**src/rtl/relu_backward_stream.sv**
```systemverilog
// Streaming ReLU backward: forward pass records a sign mask, backward pass gates gradients.
// Optional RELU_BWD_LEAKY_EN scales masked gradients by 2^-SLOPE_SHIFT instead of zeroing.
module relu_backward_stream #(
  parameter int DEPTH       = 256,
  parameter int LEN_W       = 9,
  parameter int SLOPE_SHIFT = 3
) (
  input  logic             clk,
  input  logic             reset,
  input  logic             start,
  input  logic [LEN_W-1:0] len,
  output logic             busy,
  output logic             done,
  output logic             err_len,
  input  logic             fwd_valid,
  output logic             fwd_ready,
  input  logic [31:0]      fwd_data,
  input  logic             grad_valid,
  output logic             grad_ready,
  input  logic [31:0]      grad_data,
  output logic             out_valid,
  input  logic             out_ready,
  output logic [31:0]      out_data
);

  localparam int AW = (DEPTH > 1) ? $clog2(DEPTH) : 1;

  typedef enum logic [1:0] {
    IDLE,
    FWD,
    BWD,
    DRAIN
  } state_t;

  state_t           state;
  logic [LEN_W-1:0] cnt;
  logic [LEN_W-1:0] len_q;
  logic             mask [DEPTH];

  logic        fwd_fire;
  logic        grad_fire;
  logic        out_fire;
  logic        last;
  logic        mask_in;
  logic        mask_rd;
  logic [31:0] gated;

  if (SLOPE_SHIFT < 0 || SLOPE_SHIFT > 254) begin : g_slope_range
    $error("SLOPE_SHIFT out of range");
  end

  assign busy       = state != IDLE;
  assign fwd_ready  = state == FWD;
  assign grad_ready = (state == BWD) && (!out_valid || out_ready);

  assign fwd_fire  = fwd_valid && fwd_ready;
  assign grad_fire = grad_valid && grad_ready;
  assign out_fire  = out_valid && out_ready;
  assign last      = cnt == len_q - 1'b1;

  // Signed zeros count as non-positive; NaN/Inf go by sign alone
  assign mask_in = !fwd_data[31] && (|fwd_data[30:0]);
  assign mask_rd = mask[cnt[AW-1:0]];

`ifdef RELU_BWD_LEAKY_EN
  function automatic logic [31:0] leak(input logic [31:0] g);
    logic [7:0] e;
    e = g[30:23];
    if (e == 8'hff)
      leak = g;
    else if (e <= 8'(SLOPE_SHIFT))
      leak = {g[31], 31'b0};
    else
      leak = {g[31], e - 8'(SLOPE_SHIFT), g[22:0]};
  endfunction

  assign gated = mask_rd ? grad_data : leak(grad_data);
`else
  assign gated = mask_rd ? grad_data : 32'h0;
`endif

  always_ff @(posedge clk) begin
    if (fwd_fire)
      mask[cnt[AW-1:0]] <= mask_in;
  end

  always_ff @(posedge clk or posedge reset) begin
    if (reset) begin
      state     <= IDLE;
      cnt       <= '0;
      len_q     <= '0;
      done      <= 1'b0;
      err_len   <= 1'b0;
      out_valid <= 1'b0;
      out_data  <= 32'h0;
    end else begin
      done    <= 1'b0;
      err_len <= 1'b0;

      if (grad_fire) begin
        out_valid <= 1'b1;
        out_data  <= gated;
      end else if (out_fire) begin
        out_valid <= 1'b0;
      end

      case (state)
        IDLE: begin
          if (start) begin
            if (len == '0 || len > LEN_W'(DEPTH)) begin
              err_len <= 1'b1;
            end else begin
              len_q <= len;
              cnt   <= '0;
              state <= FWD;
            end
          end
        end
        FWD: begin
          if (fwd_fire) begin
            if (last) begin
              cnt   <= '0;
              state <= BWD;
            end else begin
              cnt <= cnt + 1'b1;
            end
          end
        end
        BWD: begin
          if (grad_fire) begin
            if (last) begin
              cnt   <= '0;
              state <= DRAIN;
            end else begin
              cnt <= cnt + 1'b1;
            end
          end
        end
        DRAIN: begin
          if (!out_valid || out_ready) begin
            done  <= 1'b1;
            state <= IDLE;
          end
        end
        default: state <= IDLE;
      endcase
    end
  end

endmodule

```
**config.mk**
```make
export PLATFORM = ihp-sg13g2
export DESIGN_NAME = relu_backward_stream
export DESIGN_NICKNAME = d
export VERILOG_FILES = /design/src/rtl/relu_backward_stream.sv
export SDC_FILE = /design/constraint.sdc
export NUM_CORES = 1
export LEC_CHECK = 0
export BUFFER_PORTS_ARGS = -buffer_cell sg13g2_buf_2
export CORE_MARGIN = 22
export CORE_UTILIZATION = 60
export DETAILED_ROUTE_END_ITERATION = 7
export PLACE_DENSITY = 0.89
export REMOVE_ABC_BUFFERS = 1
export SYNTH_ARGS = -nofsm -noshare
export SYNTH_HDL_FRONTEND = slang
export SYNTH_SLANG_ARGS = --single-unit
```
**constraint.sdc**
```tcl
create_clock -name clk -period 1.9 [get_ports clk]
set_clock_uncertainty 0.15 [all_clocks]
set_input_delay 0.095 -clock clk [delete_from_list [all_inputs] [get_ports clk]]
set_output_delay 0.095 -clock clk [all_outputs]
set_load 0.02 [all_outputs]
```
==> results.cfg, run 1 <==
[sta]
hold_ws_ns = 0.0617
drv_fanout = 0
setup_slack_ns = -0.251
setup_violations = 37
slew_headroom_pct = 81.8
period_minus_slack_ns = 2.15
worstMarginPinSlew_ns = 0.455
max_clock_freq_ghz = 0.465
drv_slew = 0
finalSetupTns_ns = -7.42
rsz0062_at_grt = yes
hold_viol = 0
post-route-period-util_pct = 113

[power]
p_sw_share_pct = 23.7
leakage_nw = 1160
comb_power_share_pct = 24.7
ir_drop_v = 0.0112
power.density_nw_per_um2 = 583
p_int_mw = 16.4
switchingPower_mw = 5.10
power.share.sequential_pct = 50.5
clkPwrFrac_pct = 24.8

[setup_path]
rrSetupSlack_ns = -0.25
cp-end-kind = register
arrival_ns = 2.18
crit_chain = buf_8 > mux4_1 > mux4_1 > mux2_1 > nand3b_1 > nand4_1 > nor4_2 > buf_8 > buf_8 > a21oi_1
cp.required_ns = 1.93
crit_slowest_cell = mux4_1
critPathMaxStageDelay_ns = 0.27
cp_common_cell = buf_8
cp_top_family = multiplexers
path_class = register to register
crit_cells = 10
path_max_fanout = 8
crit_buf_inv = 3
start_kind = register
reg2regPathDepth = 10

[route]
drc = 0
ant_nets = 0
vias = 14200
dr.pass1.iters = 5
wl_metal2_um = 36800
vias_per_cell = 6.80
wl_metal3_um = 29500
drt_iter0_drc = 1281
wl_metal4_um = 8770
highest-signal-layer = Metal5
wl_per_cell_um = 36.1
wl_um = 75300

[placement]
dp.cells = 1969
detailed_place_hpwl_um = 48900
port_buffers = 116
gp_congestion = 0.590
place_area_sq_um = 33600

[floorplanning]
ioPinCount = 117
start_util_pct = 60.4
tap_cells = 0
rows = 59
die_x_um = 268
die_area_sq_um = 71900
die_h_um = 268
fp.coreArea_sq_um = 49900

[clocking]
clock_path_buffers = 3
cts_tree = done
clk_pin_slew_ns = 0.03
ctsHtreeMaxLevel = 3
cts-buffers-inserted = 48
clock_latency_ns = 0.32
cts.sinks = 311
cts_root_buffer = buf_8

[synthesis]
yosysWarnings = 1
syn_avg_cell_area_sq_um = 19.9
syn_inst = 1518
ys_seq_area_share_pct = 50.6
synth-seq-cells = 311
netlist-cell-type-count = 38
syn_area_sq_um = 30100

[hold_path]
hold_class = input pin to register
min_path_cells = 4

[outcome]
violations = negative setup slack
status = complete, but fails checks

[final_layout]
drive_gt1_share_pct = 14.9
final_cells = 2084
fin_nets = 2163
diodes = 0
area_delta_synth_final_pct = 22.4
fin_area_sq_um = 36900

[global_routing]
grt.total_usage_pct = 12.9
grt_pass1_vias = 13800
grt_first_pass_wirelength_um = 107000
antenna_found_initial = 0
grt.overflow.total = 0
grt_max_degree = 9

[flow_run]
cap_violations = 0
[placed cells by master (no fill, tap or decap), types with 9 or more instances in the layout]
| master | instances |
|---|---|
| a21oi_1 | 49 |
| a221oi_1 | 10 |
| a22oi_1 | 18 |
| and2_1 | 32 |
| buf_1 | 166 |
| buf_16 | 41 |
| buf_2 | 165 |
| buf_4 | 15 |
| buf_8 | 50 |
| dfrbpq_1 | 306 |
| dlygate4sd3_1 | 47 |
| inv_1 | 11 |
| mux2_1 | 279 |
| mux4_1 | 47 |
| nand2_1 | 308 |
| nand2b_1 | 27 |
| nand3_1 | 23 |
| nor2_1 | 44 |
| nor2_2 | 9 |
| nor2b_1 | 44 |
| nor3_1 | 18 |
| nor4_1 | 17 |
| o21ai_1 | 29 |
| tiehi | 256 |
[metrics by stage]
step	worst slack [ns]	util (%)	total power, mW
floorplan	-3.36	-	13.9
global placement	-0.363	67.3	15.3
detailed placement	-0.451	67.3	15.5
CTS	-0.150	73.3	21.0
global route	-0.322	73.9	22.0
finish	-0.251	73.9	21.5
[cell usage after synthesis]
library cell | n | area (sq um)
xor2_1 | 5 | 72.6
a21o_1 | 8 | 102
a22oi_1 | 18 | 195
mux2_2 | 3 | 59.9
inv_1 | 10 | 54.4
or2_2 | 1 | 10.9
buf_1 | 76 | 552
and3_1 | 5 | 63.5
nor4_1 | 22 | 240
a21oi_1 | 51 | 463
mux2_1 | 279 | 5060
nor2_1 | 47 | 341
nand4_1 | 7 | 76.2
nand3b_1 | 3 | 38.1
nor2_2 | 6 | 65.3
nor3_2 | 2 | 32.7
nand2_1 | 308 | 2240
o21ai_1 | 29 | 263
tiehi | 1 | 7.26
buf_2 | 51 | 463
buf_4 | 23 | 334
dfrbpq_1 | 311 | 15200
mux4_1 | 47 | 1790
nand3_1 | 23 | 209
xnor2_1 | 2 | 29.0
nor4_2 | 2 | 43.5
buf_16 | 2 | 90.7
nor3_1 | 18 | 163
or3_1 | 3 | 38.1
nor2b_1 | 50 | 454
a221oi_1 | 10 | 145
or4_1 | 3 | 43.5
buf_8 | 22 | 519
and4_1 | 1 | 14.5
and2_1 | 32 | 290
or2_1 | 7 | 63.5
nand2b_1 | 29 | 263
nand2_2 | 1 | 10.9
[routing by layer]
| metal | global-route usage (%) | up-vias |
|---|---|---|
| Metal1 | - | 6372 |
| Metal2 | 33.1 | 6726 |
| Metal3 | 18.2 | 1039 |
| Metal4 | 2.12 | 31 |
| Metal5 | 0 | - |
[power by group through the flow]
stage | sequential [mW] | combinational (mW) | clock, mW
6_report | 10.9 | 5.31 | 5.34
5_1_grt | 10.9 | 5.54 | 5.53
4_1_cts | 10.8 | 4.88 | 5.27
3_5_place_dp | 10.9 | 4.64 | 0
3_3_place_gp | 10.8 | 4.50 | 0
2_1_floorplan | 11.1 | 2.80 | 0
[flip-flops by register name, summed over array words and instances (netlist names)]
| signal | flops |
|---|---|
| cnt | 9 |
| done | 1 |
| err_len | 1 |
| len_q | 9 |
| mask | 256 |
| out_data | 32 |
| out_valid | 1 |
| state | 2 |
[logic make-up after synthesis]
kind of cell    count (synthesis)  synth area share [%]
compound gates                116                  3.88
xor+xnor                        7                 0.337
buf+inv                       184                  6.68
flops                         311                  50.6
mux                           329                  22.9
other cells                     1                0.0241
simple gates                  570                  15.6
[cell type report]
type	count	area, sq um
flip-flops and latches	311	15200
fillers	1710	13000
multi-input cells	1022	13000
repair buffers	435	4700
clock buffers	49	2030
tie cells	256	1860
inverters	10	54.4
clock inverters	1	5.44
[worst paths after layout]
path | start | endpoint
max in group asynchronous | reset | out_data[27]$_DFFE_PP0P_
min | grad_valid | out_data[31]$_DFFE_PP0P_
min reg2reg | out_data[4]$_DFFE_PP0P_ | out_data[4]$_DFFE_PP0P_
min in group asynchronous | reset | done$_DFF_PP0_
max | cnt[0]$_DFFE_PP0P_ | out_data[9]$_DFFE_PP0P_
max reg2reg | cnt[0]$_DFFE_PP0P_ | out_data[9]$_DFFE_PP0P_
[repair_timing]
item                                   CTS  global route
setup buffers                            6            12
endpoints found under the hold margin   49             0
gates resized for setup                 21            40
pin swaps                                5             9
hold buffers                            47             0
setup endpoints to repair               89           159
[worst min-delay path, cell delays in order]
cell and delay, ns:
buf_2 0.06, and2_1 0.19, nand2_1 0.10, a21oi_1 0.05
Power figures use the tool's default switching activity.
==> inputs of run 2 (changes only) <==
CORE_UTILIZATION = 62   (was 60)
CTS_BUF_LIST = sg13g2_buf_4   (was not set)
PLACE_DENSITY = 0.91   (was 0.89)
==> run 2 against run 1 <==
Net effect: the flow still finishes with violations (negative setup slack); worst setup slack better by 0.0045 ns; first-iteration DRC count increased by 21%; utilization rose by 1.2 points; register-to-register slack about the same; sequential share of layout area up 0.68 points; critical path depth is 2 higher; critical path type unchanged.
==> results.cfg, run 2 (synthesis gave the netlist of run 1 again) <==
[outcome]
status = complete, but fails checks
violations = negative setup slack

[setup_path]
path_class = register to register
cp-end-kind = register
rrSetupSlack_ns = -0.25
critPathMaxStageDelay_ns = 0.23
cp.required_ns = 2.05
path_max_fanout = 8
start_kind = register
crit_slowest_cell = nor4_2
crit_chain = buf_8 > buf_8 > buf_4 > nor2b_2 > buf_2 > a221oi_1 > a22oi_1 > nand4_1 > nor4_2 > buf_8 > buf_8 > a21oi_1
cp_common_cell = buf_8
arrival_ns = 2.29

[global_routing]
grt_max_degree = 9
grt.overflow.total = 0
grt.total_usage_pct = 13.2
antenna_found_initial = 0
grt_pass1_vias = 13900
grt_first_pass_wirelength_um = 106000

[placement]
gp_congestion = 0.555
port_buffers = 116
detailed_place_hpwl_um = 49600

[floorplanning]
die_h_um = 264
die_area_sq_um = 69900
tap_cells = 0
rows = 58
die_x_um = 264
fp.coreArea_sq_um = 48300
start_util_pct = 62.4
ioPinCount = 117

[route]
drc = 0
wl_per_cell_um = 36.3
drt_iter0_drc = 1555
vias_per_cell = 6.82
dr.pass1.iters = 5
vias = 14600
wl_um = 77700
wl_metal2_um = 36100
ant_nets = 0
wl_metal3_um = 29800
wl_metal4_um = 11500

[power]
clkPwrFrac_pct = 15.8
comb_power_share_pct = 28.2
switchingPower_mw = 5.00
p_sw_share_pct = 25.9
p_int_mw = 14.3
power.share.sequential_pct = 56.1
power_mw = 19.3
power.density_nw_per_um2 = 532
leakage_nw = 1060
ir_drop_v = 0.00886

[sta]
hold_viol = 0
max_clock_freq_ghz = 0.466
slew_headroom_pct = 80.5
period_minus_slack_ns = 2.15
setup_violations = 58
setup_slack_ns = -0.246
drv_fanout = 0
rsz0062_at_grt = yes
worstMarginPinSlew_ns = 0.490
post-route-period-util_pct = 113
finalSetupTns_ns = -7.59
drv_slew = 0

[clocking]
cts_tree = done
clk_pin_slew_ns = 0.06
cts.sinks = 311
ctsHtreeMaxLevel = 3
cts-buffers-inserted = 62
clock_path_buffers = 3
cts_root_buffer = buf_4
clock_latency_ns = 0.42

[hold_path]
hold_class = input pin to register

[final_layout]
area_delta_synth_final_pct = 20.4
layout.cells.most_common_list = 307 x nand2_1, 307 x dfrbpq_1, 279 x mux2_1
drive_gt1_share_pct = 16.9
diodes = 0
fin_nets = 2184
largest_reg_flops = 256

[flow_run]
cap_violations = 0
==> run 2: changes by cell type in the layout (fill, tap and decap cells not counted), moves of 8 or more <==
cell           before  now
inv_1              11   32
inv_2               0   12
buf_2             165  185
buf_8              50   36
buf_16             41    5
buf_1             166  147
buf_4              15   79
dlygate4sd3_1      47   55
==> run 2: power groups by stage <==
stage               combinational [mW]  clock [mW]  sequential (mW)
floorplan                         2.80           0             11.1
global placement                  4.47           0             10.8
detailed placement                4.61           0             10.8
CTS                               4.84        2.93             10.7
global route                      5.65        3.24             10.9
finish                            5.44        3.05             10.8
==> run 2: final cells by class <==
class / instances / area (sq um)
Clock inverter: 36 / 229
Inverter: 10 / 54.4
Tie cell: 256 / 1860
Multi-Input combinational cell: 1022 / 13000
Sequential cell: 311 / 15200
Clock buffer: 65 / 943
Timing Repair Buffer: 442 / 4920
Fill cell: 1663 / 12000
==> run 2: final timing paths <==
check,start,end,depth (start not counted)
worst max-delay path,cnt[3]$_DFFE_PP0P_,out_data[26]$_DFFE_PP0P_,12
worst min-delay path,grad_data[14],out_data[14]$_DFFE_PP0P_,4
worst max register to register,cnt[3]$_DFFE_PP0P_,out_data[26]$_DFFE_PP0P_,12
worst min register to register,out_data[6]$_DFFE_PP0P_,out_data[6]$_DFFE_PP0P_,2
max in group asynchronous,reset,len_q[0]$_DFFE_PP0P_,5
min in group asynchronous,reset,len_q[8]$_DFFE_PP0P_,3
==> run 2: critical path: cells and delay by family, from the launching register on <==
kind | cells | cell delay, ns
buffers and inverters | 6 | 0.68
AND/OR/NAND/NOR | 3 | 0.54
AO/OA/AOI/OAI | 3 | 0.44
flip-flops | 1 | 0.21
==> run 2: per-stage QoR <==
stage	utilization [%]	instance area, sq um	instances	setup slack [ns]	hold WS, ns
2_1_floorplan	-	30000	1599	-3.36	0.0267
3_3_place_gp	69.6	33600	1969	-0.223	0.0980
3_5_place_dp	69.6	33600	1969	-0.253	0.0993
4_1_cts	74.3	35900	2128	-0.0782	0.0683
5_1_grt	75.1	36300	2142	-0.240	0.0425
6_report	75.1	36300	2142	-0.246	0.0816
==> run 2: timing repair <==
item | CTS | global route
hold endpoints to repair | 55 | 0
pin swaps | 4 | 11
hold buffers | 55 | 0
setup endpoints to repair | 42 | 197
setup buffers | 3 | 14
resized for setup | 23 | 46
==> run 2: routing by layer <==
metal	vias up	part of all wire, %	global-route usage, %
Metal2	6873	47	34.2
Metal3	1252	38	18.2
Metal5	-	0.24	0
Metal4	37	15	2.42
Metal1	6448	-	-
==> inputs of run 3 (changes only) <==
CORE_UTILIZATION = 61   (was 62)
MAX_ROUTING_LAYER = Metal4   (was not set)
PLACE_DENSITY = 0.9   (was 0.91)
==> run 3 against run 2 <==
Net effect: the flow still finishes with violations (negative setup slack); sequential power is essentially flat; maximum frequency increased by 1.3%; worst setup slack improved by 0.027 ns; final cell count is 1.1% lower; combinational power shrank 5.1%; largest cell class unchanged; largest power group unchanged.
==> results.cfg, run 3 (synthesis gave the netlist of run 1 again) <==
[route]
wl_um = 71200
drt_iter0_drc = 1141
dr.pass1.iters = 6
vias_per_cell = 6.58
drc = 0
wl_per_cell_um = 33.6
ant_nets = 0
vias = 13900

[clocking]
cts.sinks = 311
cts-buffers-inserted = 62
cts_tree = done
clock_latency_ns = 0.42
clock_path_buffers = 3
cts_root_buffer = buf_4
clk_pin_slew_ns = 0.05
ctsHtreeMaxLevel = 3

[sta]
slew_headroom_pct = 82.5
post-route-period-util_pct = 112
drv_slew = 0
setup_violations = 32
drv_fanout = 0
rsz0062_at_grt = yes
max_clock_freq_ghz = 0.472
hold_viol = 0
period_minus_slack_ns = 2.12
setup_slack_ns = -0.219
worstMarginPinSlew_ns = 0.440

[floorplanning]
ioPinCount = 117
die_area_sq_um = 70900
die_h_um = 266
tap_cells = 0
rows = 58
die_x_um = 266
fp.coreArea_sq_um = 48600
start_util_pct = 62.0

[final_layout]
diodes = 0
layout.cells.most_common_list = 308 x dfrbpq_1, 307 x nand2_1, 279 x mux2_1
nFillCells = 1774
regArea_sq_um = 15200
area_delta_synth_final_pct = 19.2
final_common_cell = dfrbpq_1
multiInputGateArea_sq_um = 13000
fin_nets = 2161
fin_util_pct = 73.9
drive_gt1_share_pct = 16.2
largest_reg_flops = 256

[power]
ir_drop_v = 0.00982
power.density_nw_per_um2 = 528
leakage_nw = 1080

[setup_path]
path_max_fanout = 7
path_class = register to register
start_kind = register
crit_chain = buf_8 > buf_16 > mux4_1 > mux2_1 > and3_1 > nor4_2 > buf_2 > nand4_1 > nor4_2 > buf_8 > buf_16 > a21oi_2
arrival_ns = 2.25
critPathMaxStageDelay_ns = 0.23
cp.required_ns = 2.03
crit_slowest_cell = dfrbpq_2
timing.critical_path.from = cnt[0]$_DFFE_PP0P_
cp-end-kind = register
r2r_start = cnt[0]$_DFFE_PP0P_

[global_routing]
grt_pass1_vias = 13700
antenna_found_initial = 0
grt_first_pass_wirelength_um = 105000
grt_max_degree = 9
grt.total_usage_pct = 17.8
grt.overflow.total = 0

[hold_path]
hold_class = input pin to register
hp-start = grad_data[22]

[outcome]
status = complete, but fails checks
violations = negative setup slack

[placement]
dp_worst_setup_slack_ns = -0.376
port_buffers = 116
detailed_place_hpwl_um = 48600
gp_congestion = 0.654

[flow_run]
cap_violations = 0
## run 3: worst paths after layout
| path | end | slack, ns | depth (start not counted) |
|---|---|---|---|
| worst max-delay path | out_data[0]$_DFFE_PP0P_ | -0.22 | 12 |
| worst min-delay path | out_data[22]$_DFFE_PP0P_ | 0.09 | 4 |
| worst max register to register | out_data[0]$_DFFE_PP0P_ | -0.22 | 12 |
| worst min register to register | out_data[16]$_DFFE_PP0P_ | 0.16 | 2 |
| max in group asynchronous | out_data[19]$_DFFE_PP0P_ | 0.75 | 5 |
| min in group asynchronous | err_len$_DFF_PP0_ | 0.31 | 3 |
## run 3: layout make-up
type	count	share of cell area, %
clock buffers	65	2.63
clock inverters	35	0.601
inverters	10	0.152
multi-input cells	1022	36.2
flip-flops and latches	311	42.4
tie cells	256	5.17
repair buffers	419	12.8
## run 3: what timing repair did
action,in CTS,in global routing
setup endpoints to repair,53,162
setup buffers,1,7
resized for setup,30,32
hold endpoints to repair,55,0
hold buffers,49,0
pin swaps,3,11
## run 3: through the flow
| stage | hold WS, ns | instance area [sq um] | TNS [ns] | total power [mW] | cells |
|---|---|---|---|---|---|
| final | 0.0913 | 35900 | -6.49 | 19.0 | 2118 |
| after global routing | 0.0524 | 35900 | -8.79 | 19.5 | 2118 |
| after floorplan | 0.0267 | 30000 | -965.81 | 13.9 | 1599 |
| after detailed placement | 0.102 | 33400 | -11.08 | 15.4 | 1961 |
| after CTS | 0.0629 | 35600 | -5.59 | 18.4 | 2111 |
| after global placement | 0.0993 | 33400 | -9.84 | 15.2 | 1961 |
## run 3: worst max-delay path: cells and delay by family, from the launching register on
kind	cells	cell delay, ns
buffers and inverters	5	0.55
multiplexers	2	0.38
AO/OA/AOI/OAI	1	0.04
AND/OR/NAND/NOR	4	0.62
flip-flops	1	0.23
## run 3: report_power, final
part	switching (mW)	internal, mW
logic	2.55	2.61
clock network	1.68	1.33
registers	0.516	10.3
total	4.75	14.2
## run 3: metal layers
layer	wire (um)	track usage [%]
Metal2	35400	33.6
Metal4	7280	1.82
Metal3	28500	17.9
Metal5	0	-
